$ cat src/rtl/lives_manager_if.sv
// Purpose: event/status bundle between game logic, lives_manager and the LED controller.
// Ports: start/hit/extra_life event pulses in; lives/invulnerable/game_over/life_lost status out.
// master = event producer / status consumer, slave = lives_manager.
interface lives_manager_if;
  logic       start;
  logic       hit;
  logic       extra_life;
  logic [2:0] lives;
  logic       invulnerable;
  logic       game_over;
  logic       life_lost;

  modport master (
    output start, hit, extra_life,
    input  lives, invulnerable, game_over, life_lost
  );

  modport slave (
    input  start, hit, extra_life,
    output lives, invulnerable, game_over, life_lost
  );
endinterface

$ cat src/rtl/lives_manager.sv
// Purpose: player-lives bookkeeping. Turns hit/bonus/start pulses into a saturating
//   lives count, a post-hit invulnerability window and a game-over flag.
// Ports: clk, reset (async, active-high), bus (lives_manager_if.slave): start, hit,
//   extra_life in; lives[2:0], invulnerable, game_over, life_lost out.
// Latency: all outputs registered; an event sampled at edge N shows after edge N.
// Backpressure: none; every pulse is consumed or deliberately ignored on its edge.
module lives_manager #(
  parameter int INIT_LIVES    = 3,
  parameter int MAX_LIVES     = 7,
  parameter int INVULN_CYCLES = 50000000
) (
  input logic              clk,
  input logic              reset,
  lives_manager_if.slave   bus
);

  localparam int             TW         = $clog2(INVULN_CYCLES) + 1;
  localparam logic [TW-1:0]  TIMER_LOAD = TW'(INVULN_CYCLES - 1);
  localparam logic [2:0]     INIT_L     = 3'(INIT_LIVES);
  localparam logic [2:0]     MAX_L      = 3'(MAX_LIVES);

  typedef enum logic [1:0] {IDLE, PLAY, INVULN, OVER} state_t;

  state_t        state;
  logic [TW-1:0] timer;

  // Bonus increment that sticks at the ceiling; ">=" keeps it safe when MAX_L is 7
  // and lives+1 would otherwise wrap to 0.
  function automatic logic [2:0] inc_sat(input logic [2:0] v);
    return (v >= MAX_L) ? MAX_L : v + 3'd1;
  endfunction

  always_ff @(posedge clk or posedge reset) begin
    if (reset) begin
      state            <= IDLE;
      timer            <= '0;
      bus.lives        <= INIT_L;
      bus.invulnerable <= 1'b0;
      bus.game_over    <= 1'b0;
      bus.life_lost    <= 1'b0;
    end else begin
      bus.life_lost <= 1'b0;
      if (bus.start) begin
        // start wins over everything, including a concurrent hit/bonus.
        state            <= PLAY;
        timer            <= '0;
        bus.lives        <= INIT_L;
        bus.invulnerable <= 1'b0;
        bus.game_over    <= 1'b0;
      end else begin
        case (state)
          IDLE: ;
          PLAY: begin
            if (bus.hit) begin
              bus.life_lost <= 1'b1;
              if (bus.extra_life) begin
                // Hit and bonus cancel: count unchanged, but the hit still
                // opens the immunity window.
                state            <= INVULN;
                timer            <= TIMER_LOAD;
                bus.invulnerable <= 1'b1;
              end else if (bus.lives == 3'd1) begin
                state         <= OVER;
                bus.lives     <= 3'd0;
                bus.game_over <= 1'b1;
              end else begin
                state            <= INVULN;
                timer            <= TIMER_LOAD;
                bus.lives        <= bus.lives - 3'd1;
                bus.invulnerable <= 1'b1;
              end
            end else if (bus.extra_life) begin
              bus.lives <= inc_sat(bus.lives);
            end
          end
          INVULN: begin
            // Hits are swallowed here; bonuses still count.
            if (bus.extra_life) begin
              bus.lives <= inc_sat(bus.lives);
            end
            // Loaded with N-1 and left on the edge that sees 0, giving N cycles.
            if (timer == '0) begin
              state            <= PLAY;
              bus.invulnerable <= 1'b0;
            end else begin
              timer <= timer - 1'b1;
            end
          end
          OVER: ;
          default: state <= IDLE;
        endcase
      end
    end
  end

endmodule

$ cat src/flat_wrapper.sv
// flat-port wrapper written by rule: the top's interface ports become plain ports
module lives_manager_flat 
#(
  parameter int INIT_LIVES    = 3,
  parameter int MAX_LIVES     = 7,
  parameter int INVULN_CYCLES = 50000000
)
  (clk, reset, bus_start, bus_hit, bus_extra_life, bus_lives, bus_invulnerable, bus_game_over, bus_life_lost);
  lives_manager_if bus_i ();
  input logic clk;
  input logic reset;
  input wire logic [$bits(bus_i.start)-1:0] bus_start;
  input wire logic [$bits(bus_i.hit)-1:0] bus_hit;
  input wire logic [$bits(bus_i.extra_life)-1:0] bus_extra_life;
  output wire logic [$bits(bus_i.lives)-1:0] bus_lives;
  output wire logic [$bits(bus_i.invulnerable)-1:0] bus_invulnerable;
  output wire logic [$bits(bus_i.game_over)-1:0] bus_game_over;
  output wire logic [$bits(bus_i.life_lost)-1:0] bus_life_lost;
  assign bus_i.start = bus_start;
  assign bus_i.hit = bus_hit;
  assign bus_i.extra_life = bus_extra_life;
  assign bus_lives = bus_i.lives;
  assign bus_invulnerable = bus_i.invulnerable;
  assign bus_game_over = bus_i.game_over;
  assign bus_life_lost = bus_i.life_lost;
  lives_manager #(.INIT_LIVES(INIT_LIVES), .MAX_LIVES(MAX_LIVES), .INVULN_CYCLES(INVULN_CYCLES)) u_core (.clk(clk), .reset(reset), .bus(bus_i));
endmodule
$ cat config.mk
export PLATFORM = asap7
export DESIGN_NAME = lives_manager_flat
export DESIGN_NICKNAME = d
export VERILOG_FILES = /design/src/rtl/lives_manager_if.sv /design/src/rtl/lives_manager.sv /design/src/flat_wrapper.sv
export SDC_FILE = /design/constraint.sdc
export NUM_CORES = 1
export LEC_CHECK = 0
export ABC_AREA = 1
export BUFFER_PORTS_ARGS = -buffer_cell BUFx2_ASAP7_75t_R
export CORE_MARGIN = 1
export CORE_UTILIZATION = 45
export CORNER = TC
export CTS_CLUSTER_DIAMETER = 30
export DETAILED_ROUTE_END_ITERATION = 12
export HOLD_SLACK_MARGIN = 10.0
export PLACE_DENSITY = 0.69
export SLEW_MARGIN = 20
export SYNTH_ARGS = -nofsm -noshare
export SYNTH_HDL_FRONTEND = slang
export SYNTH_SLANG_ARGS = --single-unit
$ cat constraint.sdc
# times in ps, capacitances in fF
create_clock -name clk -period 340 [get_ports clk]
set_clock_uncertainty 5 [all_clocks]
set_input_delay 102 -clock clk [delete_from_list [all_inputs] [get_ports clk]]
set_output_delay 102 -clock clk [all_outputs]
set_load 0.5 [all_outputs]
# Word-level counts from Yosys, hierarchy flattened
# Cells that the tools add are included.
# word_totals
memories	0
ff_bits	35
latchBits	0
ram_bits	0
rom_bits	0
# classes
mul	0
add_sub_neg	3
mux	33
order_cmp	1
shifts	0
n_reduce_logical	10
bitwise	0
div_mod_pow	0
n_eq_ne	9
# ops
op	count
27-bit 2-to-1 mux	5
27-bit one-hot mux with 2 select lines	1
27-bit logical NOT	1
27-bit by 1-bit subtractor with 27-bit output, second input constant	1
3-bit 2-to-1 mux	6
1-bit 2-to-1 mux	14
4-bit AND reduction	3
2-bit 2-to-1 mux	4
4-bit != test, second input constant	2
3-bit != test, second input constant	2
3-bit one-hot mux with 2 select lines	1
2-bit nonzero test	3
2-bit one-hot mux with 2 select lines	1
3-bit by 1-bit adder with 3-bit output, second input constant	1
3-bit by 1-bit == test with 1-bit output, second input constant	1
3-bit >= comparator, second input constant	1
3-bit by 2-bit != test with 1-bit output, second input constant	1
3-bit AND reduction	1
3-bit nonzero test	1
3-bit by 1-bit subtractor with 3-bit output, second input constant	1
2-bit by 1-bit == test with 1-bit output, second input constant	1
2-bit == test, second input constant	1
2-bit != test, second input constant	1
1-bit one-hot mux with 2 select lines	1
2-bit AND reduction	1

# Logic depth before layout (Yosys ltp)
# logic_depth
word_depth	6
depth_mapped	11
mapped_depth_nobuf	10

# Worst setup path after synthesis
# No wires, ideal clock.
# synth_timing
path_type	input to register
startpoint	input bus_start
endpoint	register u_core.timer[0]
setup_slack_ps	13.5
arrival_ps	298.1
setup_ps	23.4
path_buffers	2
cell_stages	8
path_cell_list	BUFx4f > INVx3 > AND3x1 > BUFx2 > INVx1 > OAI21x1 > NAND2x1 > NAND2x2
# synth_between
elab_chain_len	2
word_cells_on_any_way	6
# synth_lines
item	line_no	text
from (decl)	flat_wrapper.sv:12	input wire logic [$bits(bus_i.start)-1:0] bus_start;
4-bit != test (no source line), or another cell as far along	--	
4-bit AND reduction (no source line)	--	
to (signal assigned)	lives_manager.sv:86	timer <= timer - 1'b1;
to (decl)	lives_manager.sv:25	logic [TW-1:0] timer;
# Parallel ways exist; a longest one is shown, timed or not.
# A chain may end at the register's enable or synchronous reset.

# Worst setup path after layout
# layout_timing
startpoint	register u_core.timer[1]
endpoint	register u_core.timer[15]
# layout_between
elab_chain_len	4
word_cells_on_any_way	7
# layout_lines
item	line_no	text
27-bit by 1-bit subtractor with 27-bit output	lives_manager.sv:86	
27-bit 2-to-1 mux	lives_manager.sv:82	if (timer == '0) begin
27-bit one-hot mux with 2 select lines	lives_manager.sv:51	case (state)
27-bit 2-to-1 mux	lives_manager.sv:43	if (bus.start) begin
# Parallel ways exist; a longest one is shown, timed or not. The select of a mux whose other input is x is not followed.

==> flow_summary_export.csv <==
group,metric,value,unit
run_status,status,"complete, no violations",
detailed_routing,wire_per_inst,1.483,um
setup_path,rrSetupSlack,18,ps
power_and_ir_drop,p_sw,163.1,uW
yosys,synth_comb_area_leader,"simple AND/OR/NAND/NOR gates",
detailed_routing,vias,2670,
place,dp_hpwl,516.2,um
global_route,overflow,0,
hold_path,hold_end,"u_core.bus.invulnerable",
power_and_ir_drop,pwr-share-clk,0.194,
setup_path,crit_buf_inv,1,
clock_network,insertion_delay,53,ps
clock_network,cts.clk_slew.worst_paths,35,ps
clock_network,cts_tree,"done",
setup_path,worstPathMaxFanout,10,
global_route,use_m4,0.01606,
sta,finalSetupTns,0,ps
sta,tightestPinTransition,115.9,ps
global_route,grt_start_max_net_pins,25,
finish,antennaDiodeCount,0,
sta,slew_headroom,0.6380,
setup_path,cp_slowest_cell,"DFFASRHQNx1",
die,dieArea,127.8,sq um
die,num_rows,34,
detailed_routing,dr.pass1.iters,2,
setup_path,slowest_delay,80,ps
yosys,synth_compound_area_frac,0.2219,
yosys,ys_warn_count,1,
sta,rsz0062_at_grt,"no",
sta,drv_slew,0,
global_route,grt_util_m2,0.1652,
sta,setup-violations-final,0,
clock_network,hold_buffers,0,
power_and_ir_drop,power_frac_comb,0.465,
die,floorplan.initialDensity,0.4596,
clock_network,clockBufferDepth,2,
clock_network,cts_post_setup_buffers_inserted,0,
global_route,grt.total_usage,0.06878,
yosys,netlist_instances,300,
hold_path,hold_class,"register to register",
yosys,synth-seq-cells,35,
global_route,grt.busiest_layer,"M2",
clock_network,cts_sinks,35,
global_route,grt_pass1_wl,1121,um
setup_path,r2r-end,"u_core.timer[15]",
setup_path,worstRegToRegCells,8,
setup_path,crit_required,370,ps
setup_path,path_cells,"NAND2x2, NOR2x2, NAND2x2, NOR2x2, NAND3x2, OAI21x1, BUFx6f, AOI21x1",
power_and_ir_drop,ir_drop,2159,uV
detailed_routing,antenna_left,0,
place,portBuffers,10,
die,ios,11,
setup_path,cp.arrival,353,ps
yosys,synth_xor_area_frac,0.06175,
yosys,synth.distinct_cells,27,
sta,fmax,3103,MHz
yosys,seq_area_frac_synth,0.3406,
setup_path,crit_family,"simple AND/OR/NAND/NOR gates",
global_route,first_global_vias,2505,
yosys,syn_area,38.96,sq um
yosys,synth_simple_gate_area_frac,0.3065,
finish,post-route-util,0.5413,
setup_path,startpoint_type,"register",
die,die_y,11.30,um
setup_path,timing.rr.start,"u_core.timer[1]",
power_and_ir_drop,seqPwrFrac,0.342,
yosys,syn_area_per_cell,0.1299,sq um
clock_network,cts_root_buf,"BUFx2",
power_and_ir_drop,p_int,222.1,uW
hold_path,min_delay_path_depth,1,
clock_network,h-tree-depth,2,
place,place.gp.congestion,0.5703,
sta,fin_crit,322.3,ps
hold_path,hp-start,"u_core.bus.invulnerable",
finish,fin_nets,379,
setup_path,cp-end-kind,"register",
detailed_routing,drc,0,
yosys,synth-adder-area-share,0,
finish,syn2layout_area_growth,17.78,%
detailed_routing,wirelength,657,um
sta,finalHoldViolations,0,
sta,timing.final.crit_share,0.9479,
die,die_x,11.30,um
finish,drive_gt1_frac,0.2560,
power_and_ir_drop,p_leak,31.28,nW
detailed_routing,viasPerCell,6.027,
power_and_ir_drop,powerDensity,8394,nW/um^2
run,maxCapViolations,0,
power_and_ir_drop,sw_frac_of_total,0.4234,
global_route,grt_use_m3,0.1401,
clock_network,cts_buffers,5,
detailed_routing,drt_iter0_markers,25,
clock_network,cts-resized-gates,0,
setup_path,worstSetupPathType,"register to register",
die,core-area,84.77,sq um
[layer usage]
| metal | vias up | wire (um) |
|---|---|---|
| M5 | 0 | 10 |
| M6 | 0 | 0 |
| M3 | 97 | 329 |
| M4 | 9 | 39 |
| M7 | - | 0 |
| M2 | 1506 | 277 |
| M1 | 1058 | - |
[final cells by class]
cell class / count / area [sq um]
Tap cell: 68 / 1.983
Sequential cell: 35 / 13.27
Clock buffer: 8 / 0.7144
Inverter: 41 / 1.837
Timing Repair Buffer: 41 / 3.558
Tie cell: 35 / 1.531
Fill cell: 474 / 38.88
Multi-Input combinational cell: 215 / 22.99
[state kept, by name (all words and copies together), names as in the netlist]
name	cells
u_core.bus.game_over	1
u_core.bus.invulnerable	1
u_core.bus.life_lost	1
u_core.bus.lives	3
u_core.state	2
u_core.timer	27
[kinds of logic after synthesis]
group	count (synthesis)
other cells	1
compound gates	79
flops	35
xor+xnor	15
buf+inv	49
simple gates	121
[worst max path at each step]
| stage | from | endpoint | slack, ps | cells after the start |
|---|---|---|---|---|
| floorplan | bus_start | u_core.timer[0] | 13 | 8 |
| global placement | bus_extra_life | u_core.timer[9] | 9 | 9 |
| detailed placement | bus_extra_life | u_core.timer[9] | 6 | 9 |
| CTS | u_core.timer[14] | u_core.timer[3] | 16 | 8 |
| global route | u_core.timer[1] | u_core.timer[6] | 5 | 8 |
| finish | u_core.timer[1] | u_core.timer[15] | 18 | 8 |
[power by group through the flow]
| stage | combinational, mW | clock (mW) | sequential (mW) |
|---|---|---|---|
| after floorplan | 0.141 | 0 | 0.138 |
| after global placement | 0.178 | 0 | 0.135 |
| after detailed placement | 0.179 | 0 | 0.135 |
| after CTS | 0.180 | 0.0760 | 0.132 |
| after global routing | 0.188 | 0.0796 | 0.133 |
| final | 0.179 | 0.0746 | 0.132 |
[cells in the mapped netlist]
master | n | area, sq um
AND2x2 | 8 | 0.6998
AND3x1 | 5 | 0.4374
AND4x1 | 1 | 0.1021
AO21x1 | 16 | 1.400
AO32x1 | 1 | 0.1166
AOI21x1 | 21 | 2.449
AOI22x1 | 1 | 0.1458
BUFx2 | 4 | 0.2916
BUFx4f | 2 | 0.2333
BUFx6f | 2 | 0.2916
DFFASRHQNx1 | 35 | 13.27
INVx1 | 39 | 1.706
INVx2 | 1 | 0.05832
INVx3 | 1 | 0.07290
NAND2x1 | 58 | 5.074
NAND2x2 | 6 | 0.8748
NAND3x1 | 2 | 0.3208
NAND3x2 | 1 | 0.2916
NOR2x1 | 29 | 2.537
NOR2x2 | 6 | 0.8748
NOR3x1 | 4 | 0.6415
OA21x2 | 9 | 0.9185
OAI21x1 | 31 | 3.616
OR3x1 | 1 | 0.08748
TIEHIx1 | 1 | 0.04374
XNOR2x2 | 5 | 0.8019
XOR2x2 | 10 | 1.604
[per-stage QoR]
| step | std cells | hold slack [ps] | cell area [sq um] | worst slack (ps) | total power [mW] |
|---|---|---|---|---|---|
| after global placement | 435 | 52.21 | 45.17 | 9.260 | 0.3126 |
| after CTS | 443 | 51.45 | 45.88 | 16.39 | 0.3874 |
| after detailed placement | 435 | 53.08 | 45.17 | 6.000 | 0.3140 |
| after global routing | 443 | 54.02 | 45.88 | 4.775 | 0.4007 |
| final | 443 | 51.22 | 45.88 | 17.73 | 0.3852 |
| after floorplan | 334 | 49.87 | 40.44 | 13.47 | 0.2789 |
[cell usage in the layout (no fill, tap or decap), types with 2 or more instances in the layout]
| cell type | instances |
|---|---|
| AND3x1 | 5 |
| INVx1 | 39 |
| DFFASRHQNx1 | 35 |
| BUFx3 | 29 |
| OAI21x1 | 31 |
| NAND2x2 | 6 |
| NAND2x1 | 58 |
| XOR2x2 | 10 |
| BUFx2 | 17 |
| AO21x1 | 16 |
| NOR3x1 | 4 |
| XNOR2x2 | 5 |
| NOR2x1 | 29 |
| AND2x2 | 8 |
| NOR2x2 | 6 |
| TIEHIx1 | 35 |
| OA21x2 | 9 |
| NAND3x1 | 2 |
| AOI21x1 | 21 |
| BUFx6f | 2 |
(Power assumes the default switching activity.)
